[config.mk]
export PLATFORM = asap7
export DESIGN_NAME = west_output_port
export DESIGN_NICKNAME = d
export VERILOG_FILES = /design/src/rtl/router_pkg.sv /design/src/rtl/sync_fifo.sv /design/src/rtl/west_output_port.sv
export SDC_FILE = /design/constraint.sdc
export NUM_CORES = 1
export LEC_CHECK = 0
export ABC_AREA = 0
export BUFFER_PORTS_ARGS = -buffer_cell BUFx2_ASAP7_75t_R
export CAP_MARGIN = 10
export CELL_PAD_IN_SITES_DETAIL_PLACEMENT = 0
export CELL_PAD_IN_SITES_GLOBAL_PLACEMENT = 1
export CORE_MARGIN = 1.2
export CORE_UTILIZATION = 25
export CORNER = BC
export DETAILED_ROUTE_END_ITERATION = 16
export PLACE_DENSITY = 0.55
export REMOVE_ABC_BUFFERS = 1
export SYNTH_ARGS = -nofsm -noshare
export SYNTH_HDL_FRONTEND = slang
export SYNTH_SLANG_ARGS = --single-unit
export TNS_END_PERCENT = 30
[constraint.sdc]
# times in ps, capacitances in fF
create_clock -name clk -period 410 [get_ports clk]
set_clock_uncertainty 10 [all_clocks]
set_input_delay 20.5 -clock clk [delete_from_list [all_inputs] [get_ports clk]]
set_output_delay 20.5 -clock clk [all_outputs]
set_load 5 [all_outputs]
[src/rtl/router_pkg.sv]
`default_nettype none
// ============================================================================
//  Module      : router_pkg
//  Description : Packet format shared by every router output port and input
//                buffer. A packet is 16 bits:
//                  [15:12] dx      signed hop offset in x
//                  [11:8]  dy      signed hop offset in y
//                  [7:0]   payload
//                Provides field widths/positions and field extraction helpers.
//  Revision    : 1.0 - initial release
// ============================================================================
package router_pkg;

  localparam int PKT_W  = 16;
  localparam int DX_MSB = 15;
  localparam int DX_LSB = 12;
  localparam int DY_MSB = 11;
  localparam int DY_LSB = 8;
  localparam int OFS_W  = DX_MSB - DX_LSB + 1;

  function automatic logic signed [OFS_W-1:0] dx_of(input logic [PKT_W-1:0] pkt);
    return $signed(pkt[DX_MSB:DX_LSB]);
  endfunction

  function automatic logic signed [OFS_W-1:0] dy_of(input logic [PKT_W-1:0] pkt);
    return $signed(pkt[DY_MSB:DY_LSB]);
  endfunction

endpackage
`default_nettype wire

[src/rtl/sync_fifo.sv]
`default_nettype none
// ============================================================================
//  Module      : sync_fifo
//  Description : Single-clock circular-buffer FIFO. Push and pop in the same
//                cycle are both honoured, including at full (the popped slot
//                frees room for the pushed word). Storage is not reset.
//  Ports       : clk, rst_n      clock, synchronous active-low reset
//                push, push_data write request / data (ignored when full
//                                 unless a pop happens in the same cycle)
//                pop             read request (ignored when empty)
//                pop_data        head-of-queue word (undefined when empty)
//                full, empty     occupancy flags (registered state only)
//                count           number of stored words
//  Revision    : 1.0 - initial release
// ============================================================================
module sync_fifo #(
  parameter int WIDTH = 16,
  parameter int DEPTH = 4
) (
  input  logic                       clk,
  input  logic                       rst_n,
  input  logic                       push,
  input  logic [WIDTH-1:0]           push_data,
  input  logic                       pop,
  output logic [WIDTH-1:0]           pop_data,
  output logic                       full,
  output logic                       empty,
  output logic [$clog2(DEPTH):0]     count
);

  localparam int AW = $clog2(DEPTH);
  localparam int CW = AW + 1;
  localparam logic [CW-1:0] c_FULL = CW'(DEPTH);

  logic [WIDTH-1:0] r_mem [DEPTH];
  logic [AW-1:0]    r_rd_ptr;
  logic [AW-1:0]    r_wr_ptr;
  logic [CW-1:0]    r_count;

  logic w_do_pop;
  logic w_do_push;

  assign w_do_pop  = pop && (r_count != '0);
  // A same-cycle pop makes room, so a push at full still lands.
  assign w_do_push = push && ((r_count != c_FULL) || w_do_pop);

  // Storage: written only outside reset, never cleared.
  always_ff @(posedge clk) begin
    if (rst_n && w_do_push) begin
      r_mem[r_wr_ptr] <= push_data;
    end
  end

  // Pointers wrap naturally because DEPTH is a power of two.
  always_ff @(posedge clk) begin
    if (!rst_n) begin
      r_rd_ptr <= '0;
      r_wr_ptr <= '0;
      r_count  <= '0;
    end else begin
      if (w_do_push) begin
        r_wr_ptr <= r_wr_ptr + AW'(1);
      end
      if (w_do_pop) begin
        r_rd_ptr <= r_rd_ptr + AW'(1);
      end
      case ({w_do_push, w_do_pop})
        2'b10:   r_count <= r_count + CW'(1);
        2'b01:   r_count <= r_count - CW'(1);
        default: r_count <= r_count;
      endcase
    end
  end

  assign pop_data = r_mem[r_rd_ptr];
  assign full     = (r_count == c_FULL);
  assign empty    = (r_count == '0);
  assign count    = r_count;

endmodule
`default_nettype wire

[src/rtl/west_output_port.sv]
`default_nettype none
// ============================================================================
//  Module      : west_output_port
//  Description : Registered west-bound output stage. Classifies each incoming
//                packet as accepted, malformed (dx >= 0) or overflow-dropped,
//                increments dx of accepted packets to record the hop, queues
//                them and presents them on the west link with valid/ready.
//  Ports       : clk, rst_n      clock, synchronous active-low reset
//                packet_in       packet from the west forwarding stage
//                valid_in        packet_in valid
//                in_ready        queue has room (informational)
//                link_packet     head-of-queue packet, dx already updated
//                link_valid      link_packet valid
//                link_ready      west neighbour accepts link_packet
//                drop_cnt        overflow drops, saturating
//                err_cnt         malformed packets, saturating
//                overflow        sticky: at least one overflow drop
//  Revision    : 1.0 - initial release
// ============================================================================
module west_output_port
  import router_pkg::*;
#(
  parameter int DEPTH = 4,
  parameter int CNT_W = 8
) (
  input  logic             clk,
  input  logic             rst_n,
  input  logic [PKT_W-1:0] packet_in,
  input  logic             valid_in,
  output logic             in_ready,
  output logic [PKT_W-1:0] link_packet,
  output logic             link_valid,
  input  logic             link_ready,
  output logic [CNT_W-1:0] drop_cnt,
  output logic [CNT_W-1:0] err_cnt,
  output logic             overflow
);

  localparam int CW = $clog2(DEPTH) + 1;
  localparam logic [CW-1:0] c_DEPTH = CW'(DEPTH);

  logic signed [OFS_W-1:0] w_dx_in;
  logic signed [OFS_W-1:0] w_dx_next;
  logic [PKT_W-1:0]        w_enq_word;
  logic                    w_west_bound;
  logic                    w_malformed;
  logic                    w_pop;
  logic                    w_accept;
  logic                    w_drop;
  logic                    w_full;
  logic                    w_empty;
  logic [CW-1:0]           w_count;

  logic [CNT_W-1:0]        r_drop_cnt;
  logic [CNT_W-1:0]        r_err_cnt;
  logic                    r_overflow;

  assign w_dx_in      = dx_of(packet_in);
  // dx_in is in [-8,-1] whenever it is enqueued, so +1 cannot overflow.
  assign w_dx_next    = w_dx_in + OFS_W'(1);
  assign w_enq_word   = {w_dx_next, packet_in[DY_MSB:0]};

  assign w_west_bound = w_dx_in[OFS_W-1];
  assign w_malformed  = valid_in && !w_west_bound;
  assign w_pop        = link_valid && link_ready;
  assign w_accept     = valid_in && w_west_bound && (!w_full || w_pop);
  assign w_drop       = valid_in && w_west_bound && w_full && !w_pop;

  sync_fifo #(
    .WIDTH (PKT_W),
    .DEPTH (DEPTH)
  ) u_fifo (
    .clk       (clk),
    .rst_n     (rst_n),
    .push      (w_accept),
    .push_data (w_enq_word),
    .pop       (w_pop),
    .pop_data  (link_packet),
    .full      (w_full),
    .empty     (w_empty),
    .count     (w_count)
  );

  assign link_valid = !w_empty;
  assign in_ready   = (w_count < c_DEPTH);

  // Saturating counters and sticky overflow flag.
  always_ff @(posedge clk) begin
    if (!rst_n) begin
      r_drop_cnt <= '0;
      r_err_cnt  <= '0;
      r_overflow <= 1'b0;
    end else begin
      if (w_drop) begin
        r_overflow <= 1'b1;
        if (r_drop_cnt != '1) begin
          r_drop_cnt <= r_drop_cnt + CNT_W'(1);
        end
      end
      if (w_malformed && (r_err_cnt != '1)) begin
        r_err_cnt <= r_err_cnt + CNT_W'(1);
      end
    end
  end

  assign drop_cnt = r_drop_cnt;
  assign err_cnt  = r_err_cnt;
  assign overflow = r_overflow;

endmodule
`default_nettype wire

[asap7_excerpts/config.mk]
# Excerpt of asap7/config.mk
# A value set with ?= is a default, which the design's own settings replace.
export DONT_USE_CELLS          = *x1p*_ASAP7* *xp*_ASAP7*
export DONT_USE_CELLS          += SDF* ICG*
export IO_PLACER_H             ?= M4
export IO_PLACER_V             ?= M5
export PLACE_DENSITY ?= 0.60
export MIN_ROUTING_LAYER       ?= M2
export MIN_CLK_ROUTING_LAYER   ?= M4
export MAX_ROUTING_LAYER       ?= M7
[asap7_excerpts/tech.lef]
# Excerpt of asap7/lef/asap7_tech_1x_201209.lef
LAYER M2
  TYPE ROUTING ;
  DIRECTION HORIZONTAL ;
  WIDTH 0.018 ;
  PITCH 0.045 0.036 ;
END M2
LAYER M3
  TYPE ROUTING ;
  DIRECTION VERTICAL ;
  PITCH 0.036 ;
  WIDTH 0.018 ;
END M3
LAYER M4
  TYPE ROUTING ;
  DIRECTION HORIZONTAL ;
  PITCH 0.048 ;
  WIDTH 0.024 ;
END M4
LAYER M5
  TYPE ROUTING ;
  DIRECTION VERTICAL ;
  PITCH 0.048 ;
  WIDTH 0.024 ;
END M5
LAYER M6
  TYPE ROUTING ;
  DIRECTION HORIZONTAL ;
  PITCH 0.064 ;
  WIDTH 0.032 ;
END M6
LAYER M7
  TYPE ROUTING ;
  DIRECTION VERTICAL ;
  PITCH 0.064 ;
  WIDTH 0.032 ;
  TYPE ROUTING ;
  DIRECTION VERTICAL ;
END M7
# Excerpt of asap7/lef/asap7sc7p5t_28_R_1x_220121a.lef
SITE asap7sc7p5t
  CLASS CORE ;
  SIZE 0.054 BY 0.270 ;
END asap7sc7p5t
[asap7_excerpts/setRC.tcl]
# Excerpt of asap7/setRC.tcl
# kohm/um and fF/um, for estimates until the routed wires are extracted.
set_layer_rc -layer M2 -resistance 4.62311E-02 -capacitance 1.84542E-01
set_layer_rc -layer M3 -resistance 3.63251E-02 -capacitance 1.53955E-01
set_layer_rc -layer M4 -resistance 2.03083E-02 -capacitance 1.89434E-01
set_layer_rc -layer M5 -resistance 1.93005E-02 -capacitance 1.71593E-01
set_layer_rc -layer M6 -resistance 1.18619E-02 -capacitance 1.76146E-01
set_layer_rc -layer M7 -resistance 1.25311E-02 -capacitance 1.47030E-01
set_wire_rc -signal -resistance 3.23151E-02 -capacitance 1.73323E-01
set_wire_rc -clock -resistance 5.13971E-02 -capacitance 1.44549E-01
[asap7_excerpts/cells.lib]
/* Excerpt of the cell library that the flow read, with its values unchanged. It holds, for a
   selection of cell families, the type with the most total area after synthesis (run 1). Some cells
   of the worst setup path after layout (run 1) are included. Some of that path's arcs have their
   delay table, with only the index points near the path's slews and loads. Where several tables fit
   an arc's edges, the slowest sets its delay; tables that set no delay on this path are left out.
   Further tables are examples, with their first few index points only. Units and nominal
   conditions, the same in each file, are given once. Everything else is left out. */
/* asap7/lib/NLDM/asap7sc7p5t_AO_RVT_FF_nldm_211120.lib.gz */
library (asap7sc7p5t_AO_RVT_FF_nldm_211120) {
  delay_model : table_lookup;
  capacitive_load_unit (1,ff);
  leakage_power_unit : "1pW";
  time_unit : "1ps";
  voltage_unit : "1V";
  nom_temperature : 0;
  nom_voltage : 0.77;
  operating_conditions (PVT_0P77V_0C) {
    process : 1;
    temperature : 0;
    voltage : 0.77;
  }
  lu_table_template (delay_template_7x7_x1) {
    variable_1 : input_net_transition;
    variable_2 : total_output_net_capacitance;
  }
  cell (AO21x1_ASAP7_75t_R) {
    area : 0.08748;
    leakage_power () {
      value : 82.0151;
    }
    pin (Y) {
      direction : output;
      function : "(A1 * A2) + (B)";
      timing () {
        related_pin : "B";
        timing_sense : positive_unate;
        timing_type : combinational;
        when : "(!A1 * A2)";
        cell_fall (delay_template_7x7_x1) {
          index_1 ("10, 20");
          index_2 ("0.72, 1.44");
          values ( \
            "16.1007, 18.2854", \
            "18.1893, 20.3957" \
          );
        }
      }
    }
    pin (A1) {
      direction : input;
      capacitance : 0.620008;
    }
    pin (A2) {
      direction : input;
      capacitance : 0.634173;
    }
    pin (B) {
      direction : input;
      capacitance : 0.634463;
    }
  }
}
/* asap7/lib/NLDM/asap7sc7p5t_INVBUF_RVT_FF_nldm_220122.lib.gz */
library (asap7sc7p5t_INVBUF_RVT_FF_nldm_211120) {
  lu_table_template (delay_template_7x7_x1) {
    variable_1 : input_net_transition;
    variable_2 : total_output_net_capacitance;
  }
  cell (BUFx2_ASAP7_75t_R) {
    area : 0.0729;
    pin (Y) {
      direction : output;
      function : "A";
      timing () {
        related_pin : "A";
        timing_sense : positive_unate;
        timing_type : combinational;
        cell_fall (delay_template_7x7_x1) {
          index_1 ("5, 10");
          index_2 ("2.88, 5.76, 11.52");
          values ( \
            "15.6055, 19.421, 26.363", \
            "17.2451, 21.0313, 27.9712" \
          );
        }
      }
    }
    pin (A) {
      direction : input;
      capacitance : 0.577042;
    }
  }
  cell (INVx1_ASAP7_75t_R) {
    area : 0.04374;
    leakage_power () {
      value : 32.6162;
    }
    pin (Y) {
      direction : output;
      function : "!A";
      timing () {
        related_pin : "A";
        timing_sense : negative_unate;
        timing_type : combinational;
        cell_fall (delay_template_7x7_x1) {
          index_1 ("80, 160");
          index_2 ("11.52, 23.04, 46.08");
          values ( \
            "53.035, 80.1167, 133.667", \
            "69.4384, 104.651, 159.314" \
          );
        }
      }
    }
    pin (A) {
      direction : input;
      capacitance : 0.683716;
    }
  }
}
/* asap7/lib/NLDM/asap7sc7p5t_OA_RVT_FF_nldm_211120.lib.gz */
library (asap7sc7p5t_OA_RVT_FF_nldm_211120) {
  lu_table_template (delay_template_7x7_x1) {
    variable_1 : input_net_transition;
    variable_2 : total_output_net_capacitance;
  }
  cell (OA211x2_ASAP7_75t_R) {
    area : 0.11664;
    pin (Y) {
      direction : output;
      function : "(A1 * B * C) + (A2 * B * C)";
      timing () {
        related_pin : "C";
        timing_sense : positive_unate;
        timing_type : combinational;
        when : "(A1 * A2 * B)";
        cell_fall (delay_template_7x7_x1) {
          index_1 ("80, 160");
          index_2 ("1.44, 2.88, 5.76");
          values ( \
            "51.105, 54.2167, 59.0118", \
            "68.6112, 72.0345, 77.2663" \
          );
        }
      }
    }
    pin (A1) {
      direction : input;
      capacitance : 0.541166;
    }
    pin (A2) {
      direction : input;
      capacitance : 0.570419;
    }
    pin (B) {
      direction : input;
      capacitance : 0.437017;
    }
    pin (C) {
      direction : input;
      capacitance : 0.447261;
    }
  }
}
/* asap7/lib/NLDM/asap7sc7p5t_SIMPLE_RVT_FF_nldm_211120.lib.gz */
library (asap7sc7p5t_SIMPLE_RVT_FF_nldm_250407) {
  cell (AND4x1_ASAP7_75t_R) {
    area : 0.10206;
    cell_leakage_power : 60.849;
    leakage_power () {
      value : 60.849;
    }
    pin (Y) {
      direction : output;
      function : "(A * B * C * D)";
    }
    pin (A) {
      direction : input;
      capacitance : 0.65759;
    }
    pin (B) {
      direction : input;
      capacitance : 0.613859;
    }
    pin (C) {
      direction : input;
      capacitance : 0.612111;
    }
    pin (D) {
      direction : input;
      capacitance : 0.630056;
    }
  }
}
/* asap7/lib/NLDM/asap7sc7p5t_SEQ_RVT_FF_nldm_220123.lib */
library (asap7sc7p5t_SEQ_RVT_FF_nldm_220123) {
  lu_table_template (delay_template_7x7) {
    variable_1 : input_net_transition;
    variable_2 : total_output_net_capacitance;
  }
  power_lut_template (passive_power_template_7x1) {
    variable_1 : input_transition_time;
  }
  cell (DFFHQNx1_ASAP7_75t_R) {
    area : 0.2916;
    leakage_power () {
      value : 150.698;
    }
    pin (QN) {
      direction : output;
      function : "IQN";
      timing () {
        related_pin : "CLK";
        timing_sense : non_unate;
        timing_type : rising_edge;
        cell_rise (delay_template_7x7) {
          index_1 ("20, 40");
          index_2 ("11.52, 23.04, 46.08");
          values ( \
            "71.7458, 102.15, 162.447", \
            "75.4545, 105.863, 166.15" \
          );
        }
      }
    }
    pin (CLK) {
      direction : input;
      capacitance : 0.52201;
      internal_power () {
        when : "(!D * !QN)";
        fall_power (passive_power_template_7x1) {
          index_1 ("5, 10");
          values ( \
            "0.729938, 0.724046" \
          );
        }
      }
    }
    pin (D) {
      direction : input;
      capacitance : 0.62135;
    }
    ff (IQN,IQNN) {
      clocked_on : "CLK";
      next_state : "!D";
    }
  }
}
# Word-level counts from Yosys, hierarchy flattened
# Memory sizes are Yosys's and may differ from the RTL's. A register that Yosys moved wholly into a read port is not among the register bits.
# Cells that the tools add are included.
# word_totals
out_inout_bits,35
input_bits,20
memories,1
wordCells,46
ram_bits,64
ff_bits,24
romBits,0
latch_bits,0
# op_classes
shift,0
n_reduce_logical,20
div_mod_pow,0
n_eq_ne,6
muxes,5
multipliers,0
bitwise_logic,0
magnitude_cmp,1
addsub,7
# memory_table
name,words,word_bits,rd,rd_clocked_by_memory_dff,write_ports,line_no,source
u_fifo.r_mem,4,16,1,1,1,sync_fifo.sv:35,logic [WIDTH-1:0] r_mem [DEPTH];
# op_table
op,n
$add 8x1->8 const B,2
$ne 8x8->1 const B,2
$logic_and 1x1->1,10
$pmux 3 s2,1
$add 2x1->2 const B,2
$add 4x2->4 const B,1
$logic_not 1->1,4
$mux 2,2
$add 3x1->3 const B,1
$eq 3x3->1 const B,1
$logic_not 3->1,1
$lt 3x3->1 const B,1
$ne 3x3->1 const B,1
$reduce_bool 3->1,1
$sub 3x1->3 const B,1
$eq 2x1->1 const B,1
$eq 2x2->1 const B,1
$logic_or 1x1->1,2
$mux 1,2
$reduce_and 2->1,1
$reduce_bool 2->1,1

# Logic depth before layout (Yosys ltp)
# Gate-level depths: netlist (run 1).
# depth
ltp_word,9
depth_mapped,6
depth_no_buf,4

# Modules after synthesis
# From an unflattened synthesis (run 1), not the netlist that was laid out.
# unflattened
hier_cells,507
area_unflattened_um2,64.356
# modules_own_cells
mod,seq_area_each_um2,instances,area_each_um2,cells_per_inst
sync_fifo,21.287,1,50.884,395
west_output_port,4.957,1,13.472,112

# Worst setup path after synthesis (run 1)
# No wires, ideal clock.
# synth_timing
path_type,register to register
startpoint,register u_fifo.r_count[2] (netlist: u_fifo.count[2])
endpoint,memory u_fifo.r_mem[2][4]
stages_incl_launch_ff,7
n_path_buf,3
period_less_slack_ps,195.1
setup_time_ps,15.1
slack_ps,214.9
arrival_time_ps,170.0
path_cell_list,DFFHQNx1 > BUFx4f > OA31x2 > BUFx12f > BUFx12f > AND4x1 > AO21x2
# synth_via
elab_chain_cells,9
elab_cells_between_ends,15
classes_between,eq/ne (2); mux (2); reduce/logical (11)
# synth_lines
element,line_no,source
start: declaration,sync_fifo.sv:38,logic [CW-1:0] r_count;
start signal: assignment,sync_fifo.sv:68,2'b10: r_count <= r_count + CW'(1);
start signal: assignment,sync_fifo.sv:69,2'b01: r_count <= r_count - CW'(1);
start signal: assignment,sync_fifo.sv:70,default: r_count <= r_count;
$logic_not 3->1,sync_fifo.sv:77,assign empty = (r_count == '0);
$logic_not 1->1,west_output_port.sv:84,assign link_valid = !w_empty;
$logic_and 1x1->1,west_output_port.sv:65,assign w_pop = link_valid && link_ready;
$logic_or 1x1->1 or $logic_and 1x1->1 (tied branches),"west_output_port.sv:66, sync_fifo.sv:43",
$logic_and 1x1->1 or $logic_or 1x1->1 (tied branches),"west_output_port.sv:66, sync_fifo.sv:45",
$logic_and 1x1->1 *,sync_fifo.sv:45,assign w_do_push = push && ((r_count != c_FULL) || w_do_pop);
$logic_and 1x1->1 *,sync_fifo.sv:49,if (rst_n && w_do_push) begin
$mux 1 *,sync_fifo.sv:49,
$mux 1 (implied by the code) *,sync_fifo.sv:50,r_mem[r_wr_ptr] <= push_data;
end: declaration,sync_fifo.sv:35,
# Every way passes the cells marked *; elsewhere a longest branch is shown, timed or not.

# The excerpt's cells in the synthesized netlist (run 1)
# synth_cell_usage
lib_cell,n,area_um2
DFFHQNx1,90,26.244
AO21x1,72,6.299
AND4x1,32,3.266
INVx1,73,3.193
OA211x2,21,2.449
BUFx2,20,1.458
types not in the excerpt (26),210,22.584
all cells,518,65.493

# Slew, load and delay along the final worst setup path (run 1)
# Loads are pin plus wire capacitance. Wire resistance can move a delay away from a plain table lookup.
# layout_path_start
path_type,register to output
launch_clock_arrival_ps,48.5
# layout_path_arcs
lib_cell,arc,edges,input_wire_delay_ps,in_slew_ps,fanout,load_fF,cell_delay_ps,out_arrival_ps
DFFHQNx1,CLK -> QN,rise -> rise,0.0,21.3,17,15.62,81.3,129.9
INVx1,A -> Y,rise -> fall,1.3,103.5,16,13.91,62.7,193.9
OA211x2,C -> Y,fall -> fall,3.3,91.4,1,0.75,52.1,249.3
AO21x1,B -> Y,fall -> fall,0.1,12.4,1,0.82,16.9,266.2
BUFx2,A -> Y,fall -> fall,0.1,9.5,1,5.16,19.7,286.1
# layout_capture
arrival_time_ps,286.7
required_ps,379.5
slack_ps,92.8

==> results.py, run 1 <==
metrics = {
    "outcome": {
        "status": "finished clean",
    },
    "place": {
        "numPortBuffers": 54,
        "post_dp_cell_area_um2": 69.37,
        "placed_cells": 659,
        "post-place-ws_ps": 139.0,
        "globalplace.congestion": 0.5019,
        "hpwlAfterDp_um": 948.3,
    },
    "finish": {
        "post-route-util": 0.2924,
        "fin_cells": 717,
        "final_cell_area_um2": 74.96,
        "syn_to_final_growth_pct": 14.45,
        "diodes": 0,
        "drive_gt1_frac": 0.3205,
        "final_nets": 614,
    },
    "sta": {
        "fin_crit_ps": 317.2,
        "relSlewSlack": 0.4711,
        "finalHoldViolCount": 0,
        "timing.final.ws_setup_ps": 92.79,
        "rsz0062_at_grt": "no",
        "setup_viol": 0,
        "finalCritPeriodShare": 0.7737,
        "worst_slew_pin_slew_ps": 169.2,
        "tns_ps": 0,
        "slew_viol_final": 0,
        "max_freq_mhz": 3153,
    },
    "clock_tree": {
        "h-tree-depth": 3,
        "cts_hold_buf": 42,
        "cts_resized": 0,
        "post-cts-setup-buffer-count": 0,
        "clock-sinks": 90,
        "tritoncts": "done",
        "root_buffer": "BUFx4",
        "cts_buffers": 9,
        "cts.path.max_buffers": 2,
        "cts.clk_slew.worst_paths_ps": 23,
        "clk_latency_ps": 50,
    },
    "floorplan": {
        "coreArea_um2": 256.3,
        "die_h_um": 18.59,
        "dieWidth_um": 18.59,
        "dieArea_um2": 345.4,
        "initial_core_util": 0.2555,
        "rows": 59,
        "ios": 55,
    },
    "worst_setup_path": {
        "rr_startpoint": "u_fifo.count[1]",
        "worstSetupStartpointType": "flop",
        "arrival_ps": 287,
        "regToRegSetupSlack_ps": 141,
        "crit_required_ps": 380,
        "reg2reg_depth": 4,
        "cp_max_fo": 17,
        "worst_r2r_endpoint": "u_fifo.r_mem[3][9]",
        "worstSetupEndpoint": "link_packet[13]",
        "endpoint_kind": "output pin",
        "crit_type": "flop to output pin",
    },
    "global_route": {
        "grt_overflow_total": 0,
        "grt_max_degree": 65,
        "grt_first_pass_wirelength_mm": 2.311,
        "grtUsageTotal": 0.05265,
        "grt_pass1_vias": 4437,
    },
    "synthesis": {
        "ys_warn_count": 1,
        "synth-seq-cells": 90,
        "ys_types": 32,
        "async_reset_ff_frac": 0,
        "yosysMostFrequentCell": "DFFHQNx1",
        "synthTopCellsByArea": "DFFHQNx1 40%, AO21x1 9.6%, AOI21x1 6.1%",
        "synth_top_area_frac": 0.4007,
        "synth_common_cells": "90 x DFFHQNx1, 73 x INVx1, 72 x AO21x1",
        "syn_area_um2": 65.49,
        "ys_seq_area_frac": 0.4007,
        "synth_flop_cell": "DFFHQNx1",
        "synth_cells": 518,
        "synth.avg_cell_area_um2": 0.1264,
        "synth_top_cell_by_area": "DFFHQNx1",
    },
    "drt": {
        "wl_mm": 1.494,
        "wl_per_cell_um": 2.084,
        "drc": 0,
        "vias": 4714,
        "via_per_inst": 6.575,
        "drt_pass1_iterations": 4,
        "first_iter_violations": 102,
        "detail-route-antenna-nets": 0,
    },
    "power_and_ir_drop": {
        "power.density_mw_per_mm2": 12720,
        "ir_drop_uv": 3123,
        "leakagePower_nw": 44.81,
    },
    "hold_path": {
        "hold_path_depth": 4,
        "hp-class": "primary input to flop",
    },
    "run": {
        "drv_cap": 0,
    },
}
## how the worst min path moves through the flow
stage | start | to | slack [ps]
2_1_floorplan | rst_n | drop_cnt[0] | 10
3_3_place_gp | u_fifo.r_mem[0][12] | u_fifo.r_mem[0][12] | 26
3_5_place_dp | u_fifo.r_mem[0][15] | u_fifo.r_mem[0][15] | 26
4_1_cts | valid_in | err_cnt[4] | 1
5_1_grt | packet_in[14] | u_fifo.r_mem[1][14] | 2
6_report | packet_in[14] | u_fifo.r_mem[1][14] | 2
## cells by family (layout without fill, tap and decap cells)
kind of cell	Yosys count	count (layout)	share of synthesized area
AND/OR/NAND/NOR	154	154	0.2253
flip-flops	90	90	0.4007
AO/OA/AOI/OAI	159	159	0.2502
XOR/XNOR	6	6	0.01469
buffers and inverters	109	190	0.1091
## layout by cell type, fill, tap and decap left out, types with 6 or more instances in the layout
master / n
BUFx2: 97
DFFHQNx1: 89
INVx1: 73
AO21x1: 72
AOI21x1: 34
AND3x1: 33
AND4x1: 32
NOR2x1: 24
NAND2x1: 24
OA211x2: 21
AO21x2: 21
AND2x2: 10
OR4x1: 10
BUFx4: 9
XNOR2x2: 6
## registers in the layout, indices dropped and copies added, names as in the netlist, named ones only
register / flops
err_cnt: 8
overflow: 1
u_fifo.count: 3
drop_cnt: 8
u_fifo.r_mem: 64
u_fifo.r_wr_ptr: 2
u_fifo.r_rd_ptr: 2
## final cells by class
class	count	area, um^2
fill	1216	181.4
tap	118	3.441
timing repair buffer	101	7.436
sequential	90	26.26
clock inverter	4	0.6561
multi-input combinational	319	32.11
clock buffer	12	1.866
inverter	73	3.193
## worst max-delay path: stages (launching register included)
cell and delay, ps:
DFFHQNx1 81, INVx1 63, OA211x2 52, AO21x1 17
BUFx2 20
## where the power goes
group | internal, W | switching, W | total [W]
clock network | 0.000130 | 0.000130 | 0.000260
registers | 0.000414 | 0.0000378 | 0.000452
logic | 0.000123 | 0.000118 | 0.000241
total | 0.000667 | 0.000287 | 0.000953
## layer usage
metal  global-route usage  up-vias  wire (um)
M1                      -     1928          -
M2                 0.1281     2565        676
M3                0.09971      193        696
M4                0.01807       28         94
M5                0.01110        0         27
M6                      0        0          0
M7                      0        -          0
## metrics by stage
stage	hold slack, ps	total power [W]
finish	2.434	0.0009532
global route	1.594	0.0009828
CTS	1.119	0.0009596
detailed placement	26.32	0.0006861
global placement	25.89	0.0006841
floorplan	9.962	0.0006340
Note: power is estimated with default switching activity, not from simulation.
==> run 2: changes to the inputs <==
--- a/config.mk
+++ b/config.mk
@@ -14,7 +14,7 @@
 export CORE_UTILIZATION = 25
 export CORNER = BC
 export DETAILED_ROUTE_END_ITERATION = 16
-export PLACE_DENSITY = 0.55
+export PLACE_DENSITY = 0.57
 export REMOVE_ABC_BUFFERS = 1
 export SYNTH_ARGS = -nofsm -noshare
 export SYNTH_HDL_FRONTEND = slang
==> constraint.sdc (replaced) <==
# times in ps, capacitances in fF
create_clock -name clk -period 287 [get_ports clk]
set_clock_uncertainty 10 [all_clocks]
set_input_delay 14.35 -clock clk [delete_from_list [all_inputs] [get_ports clk]]
set_output_delay 14.35 -clock clk [all_outputs]
set_load 5 [all_outputs]
==> results.py, run 2 (synthesis gave the netlist of run 1 again) <==
metrics = {
    "sta": {
        "tns_ps": 0,
        "rsz0062_at_grt": "no",
        "finalHoldViolCount": 0,
        "fin_crit_ps": 258.5,
        "worst_slew_pin_slew_ps": 110.5,
        "timing.final.ws_setup_ps": 28.47,
        "setup_viol": 0,
        "max_freq_mhz": 3868,
        "relSlewSlack": 0.6547,
        "slew_viol_final": 0,
        "finalCritPeriodShare": 0.9008,
        "whs_ps": 2.788,
    },
    "drt": {
        "wl_per_cell_um": 1.982,
        "via_per_inst": 6.565,
        "detail-route-antenna-nets": 0,
        "drt_pass1_iterations": 3,
        "dr_wl_m3_um": 656,
        "drc": 0,
        "wl_mm": 1.445,
        "first_iter_violations": 92,
        "vias": 4786,
        "wl_m2_um": 646,
        "wl_m4_um": 114,
    },
    "clock_tree": {
        "root_buffer": "BUFx4",
        "clk_latency_ps": 50,
        "h-tree-depth": 3,
        "clock-sinks": 90,
        "cts.clk_slew.worst_paths_ps": 23,
        "post-cts-setup-buffer-count": 0,
        "tritoncts": "done",
        "cts.path.max_buffers": 2,
        "cts_buffers": 9,
        "cts_resized": 0,
    },
    "worst_setup_path": {
        "crit_type": "flop to output pin",
        "endpoint_kind": "output pin",
        "crit_required_ps": 263,
        "worstSetupStartpointType": "flop",
        "cp_max_fo": 59,
        "arrival_ps": 234,
        "regToRegSetupSlack_ps": 59,
        "rr_startpoint": "u_fifo.count[0]",
    },
    "finish": {
        "drive_gt1_frac": 0.3339,
        "final_nets": 626,
        "final_common_cell": "BUFx2",
        "final_cell_mix": "103 x BUFx2, 89 x DFFHQNx1, 73 x INVx1, 72 x AO21x1, 34 x AOI21x1",
        "syn_to_final_growth_pct": 16.18,
        "largest_register": "u_fifo.r_mem",
        "fill_cells": 1251,
        "largest_register_ffs": 64,
        "diodes": 0,
        "final_cell_area_um2": 76.09,
    },
    "place": {
        "hpwlAfterDp_um": 967.6,
        "post-place-ws_ps": 57.00,
        "post_dp_cell_area_um2": 69.87,
        "globalplace.congestion": 0.5183,
        "numPortBuffers": 54,
    },
    "outcome": {
        "status": "finished clean",
    },
    "floorplan": {
        "rows": 59,
        "dieWidth_um": 18.59,
        "coreArea_um2": 256.3,
        "ios": 55,
        "dieArea_um2": 345.4,
        "initial_core_util": 0.2555,
        "die_h_um": 18.59,
    },
    "global_route": {
        "grtUsageTotal": 0.05181,
        "grt_overflow_total": 0,
        "grt_first_pass_wirelength_mm": 2.291,
        "grt_pass1_vias": 4435,
        "grt_max_degree": 60,
    },
    "power_and_ir_drop": {
        "p_total_w": 0.001357,
        "ir_drop_uv": 3898,
        "power.density_mw_per_mm2": 17830,
        "leakagePower_nw": 45.69,
    },
    "run": {
        "drv_cap": 0,
    },
    "hold_path": {
        "hp-start": "packet_in[9]",
        "hp-class": "primary input to flop",
    },
}
-- run 2: cell count changes in the layout (fill, tap and decap cells not counted) --
cell          delta
BUFx24           -1
INVx3            +1
BUFx3            +4
INVx6            +1
BUFx12           +2
BUFx6f           +1
INVx5            -3
CKINVDCx5p33     +2
BUFx2            +6
CKINVDCx6p67     -1
-- run 2: per-layer routing --
layer | track usage | share of wire | up-vias
M1 | - | - | 1952
M2 | 0.1274 | 0.45 | 2593
M3 | 0.09529 | 0.45 | 217
M4 | 0.01977 | 0.079 | 24
M5 | 0.01134 | 0.020 | 0
M6 | 0 | 0 | 0
M7 | 0 | 0 | -
-- run 2: final cells by class --
| type | instances | area, um^2 | area share |
|---|---|---|---|
| inverters | 73 | 3.193 | 0.04196 |
| clock inverters | 4 | 0.8311 | 0.01092 |
| multi-input cells | 319 | 32.11 | 0.4219 |
| flip-flops and latches | 90 | 26.26 | 0.3451 |
| repair buffers | 113 | 8.442 | 0.1109 |
| clock buffers | 12 | 1.823 | 0.02395 |
| well taps | 118 | 3.441 | 0.04522 |
-- run 2: path summary, 6_finish.rpt --
kind                          to  cells past startpoint
min reg2reg  u_fifo.r_mem[0][14]                      1
max               link_packet[7]                      4
max reg2reg   u_fifo.r_mem[2][4]                      4
min           u_fifo.r_mem[0][9]                      5
-- run 2: power breakdown --
group / switching [W] / total [W] / internal, W
Sequential: 0.0000516 / 0.000643 / 0.000592
Clock: 0.000185 / 0.000365 / 0.000180
Combinational: 0.000170 / 0.000349 / 0.000178
Total: 0.000407 / 0.00136 / 0.000950
-- run 2: metrics by stage --
step                      std cells    util
final                           729  0.2968
after global routing            729  0.2968
after CTS                       729  0.2968
after detailed placement        664  0.2726
after global placement          664  0.2726
after floorplan                 482       -
-- run 2: timing repair --
action | CTS | global route
hold endpoints to repair | 71 | 0
hold buffers | 49 | 0
setup endpoints to repair | 0 | 0
-- run 2: worst max-delay path, stage by stage, from the launching register on --
cell and delay [ps]:
DFFHQNx2 55, BUFx6f 31, OA211x2 40, AO21x1 16, BUFx2 19
==> run 3: changes to the inputs <==
--- a/config.mk
+++ b/config.mk
@@ -14,7 +14,7 @@
 export CORE_UTILIZATION = 25
 export CORNER = BC
 export DETAILED_ROUTE_END_ITERATION = 16
-export PLACE_DENSITY = 0.57
+export PLACE_DENSITY = 0.55
 export REMOVE_ABC_BUFFERS = 1
 export SYNTH_ARGS = -nofsm -noshare
 export SYNTH_HDL_FRONTEND = slang
==> constraint.sdc (replaced) <==
# times in ps, capacitances in fF
create_clock -name clk -period 280 [get_ports clk]
set_clock_uncertainty 10 [all_clocks]
set_input_delay 14 -clock clk [delete_from_list [all_inputs] [get_ports clk]]
set_output_delay 14 -clock clk [all_outputs]
set_load 5 [all_outputs]
==> results.py, run 3 (synthesis gave the netlist of run 1 again) <==
metrics = {
    "outcome": {
        "status": "finished clean",
    },
    "sta": {
        "setup_viol": 0,
        "slew_viol_final": 0,
        "fin_crit_ps": 247.0,
        "max_freq_mhz": 4049,
        "relSlewSlack": 0.5973,
        "worst_slew_pin_slew_ps": 128.9,
        "finalHoldViolCount": 0,
        "rsz0062_at_grt": "no",
        "timing.final.ws_setup_ps": 33.04,
        "whs_ps": 1.939,
        "tns_ps": 0,
        "finalCritPeriodShare": 0.8820,
    },
    "finish": {
        "final_cell_mix": "101 x BUFx2, 89 x DFFHQNx1, 72 x INVx1, 72 x AO21x1, 34 x AOI21x1",
        "drive_gt1_frac": 0.3311,
        "fill_cells": 1254,
        "diodes": 0,
        "final_common_cell": "BUFx2",
        "post-route-util": 0.2925,
        "largest_register_ffs": 64,
        "final_cell_area_um2": 74.98,
        "final_nets": 623,
        "largest_register": "u_fifo.r_mem",
        "syn_to_final_growth_pct": 14.49,
    },
    "drt": {
        "wl_per_cell_um": 2.074,
        "detail-route-antenna-nets": 0,
        "via_per_inst": 6.636,
        "vias": 4811,
        "wl_mm": 1.504,
        "drc": 0,
        "drt_pass1_iterations": 3,
        "first_iter_violations": 105,
    },
    "clock_tree": {
        "cts.path.max_buffers": 2,
        "h-tree-depth": 3,
        "cts.clk_slew.worst_paths_ps": 20,
        "clock-sinks": 90,
        "cts_buffers": 9,
        "clk_latency_ps": 49,
        "tritoncts": "done",
        "root_buffer": "BUFx4",
    },
    "worst_setup_path": {
        "regToRegSetupSlack_ps": 58,
        "arrival_ps": 223,
        "crit_required_ps": 256,
        "worstSetupStartpointType": "flop",
        "crit_type": "flop to output pin",
        "endpoint_kind": "output pin",
        "reg2reg_depth": 5,
        "cp_max_fo": 64,
        "rr_startpoint": "u_fifo.count[0]",
        "worst_r2r_endpoint": "u_fifo.r_mem[3][0]",
    },
    "hold_path": {
        "hold_path_depth": 3,
        "hp-class": "primary input to flop",
        "hp-start": "rst_n",
        "min_to": "err_cnt[5]",
    },
    "place": {
        "globalplace.congestion": 0.5010,
        "hpwlAfterDp_um": 962.7,
        "post-place-ws_ps": 59.32,
        "numPortBuffers": 54,
        "post_dp_cell_area_um2": 69.90,
    },
    "floorplan": {
        "ios": 55,
        "rows": 59,
        "initial_core_util": 0.2555,
        "dieWidth_um": 18.59,
        "dieArea_um2": 345.4,
        "coreArea_um2": 256.3,
        "die_h_um": 18.59,
    },
    "power_and_ir_drop": {
        "power.density_mw_per_mm2": 17600,
        "ir_drop_uv": 4651,
        "leakagePower_nw": 44.95,
    },
    "global_route": {
        "grt_max_degree": 65,
        "grt_overflow_total": 0,
        "grt_first_pass_wirelength_mm": 2.370,
        "grtUsageTotal": 0.05379,
        "grt_pass1_vias": 4620,
    },
    "run": {
        "drv_cap": 0,
    },
}
run 3: cell types whose count changed in the layout (fill, tap and decap cells not counted), moves of 2 or more:
cell and delta:
CKINVDCx5p33 -2, BUFx4f +2, BUFx2 -2, BUFx3 -3
BUFx6f +2
run 3: power by group:
part | switching, W | leakage [nW] | internal (W) | total [W]
combinational | 0.000178 | 29.6 | 0.000183 | 0.000361
clock | 0.000173 | 1.28 | 0.000125 | 0.000298
sequential | 0.0000533 | 14.1 | 0.000607 | 0.000660
total | 0.000405 | 44.9 | 0.000915 | 0.00132
run 3: worst max-delay path, stage by stage, from the launching register on:
cell and delay (ps):
DFFHQNx2 44, BUFx6f 28, OA211x2 41, AO21x1 16
BUFx2 19
run 3: routing by layer:
layer	global-route usage	wire (um)
M7	0	0
M6	0	0
M5	0.01239	30
M4	0.01875	106
M3	0.1055	723
M2	0.1254	643
run 3: how the worst max path moves through the flow:
stage	slack (ps)	end	cells past startpoint	from
final	33	link_packet[7]	4	flop
after global routing	22	link_packet[8]	4	flop
after CTS	9	link_packet[1]	5	flop
after detailed placement	59	u_fifo.r_mem[3][0]	5	u_fifo.count[0]
after global placement	62	u_fifo.r_mem[3][0]	5	u_fifo.count[0]
after floorplan	-69	u_fifo.r_mem[2][0]	4	u_fifo.r_wr_ptr[0]
run 3: layout make-up:
cell class / instances / area [um^2] / share of cell area
multi-input cells: 319 / 32.11 / 0.4282
flip-flops and latches: 90 / 26.26 / 0.3502
repair buffers: 110 / 8.325 / 0.1110
well taps: 118 / 3.441 / 0.04589
inverters: 73 / 3.208 / 0.04278
clock buffers: 12 / 1.385 / 0.01847
clock inverters: 3 / 0.2624 / 0.003500
run 3: through the flow:
step | power [W] | instances
finish | 0.001320 | 725
floorplan | 0.0009284 | 482
CTS | 0.001329 | 725
global route | 0.001361 | 725
detailed placement | 0.001008 | 663
global placement | 0.001006 | 663
run 3: timing repair:
item	CTS	global route
endpoints found under the hold margin	70	0
hold buffers	47	0
resized for setup	0	1
setup endpoints to repair	0	3
setup buffers	0	0
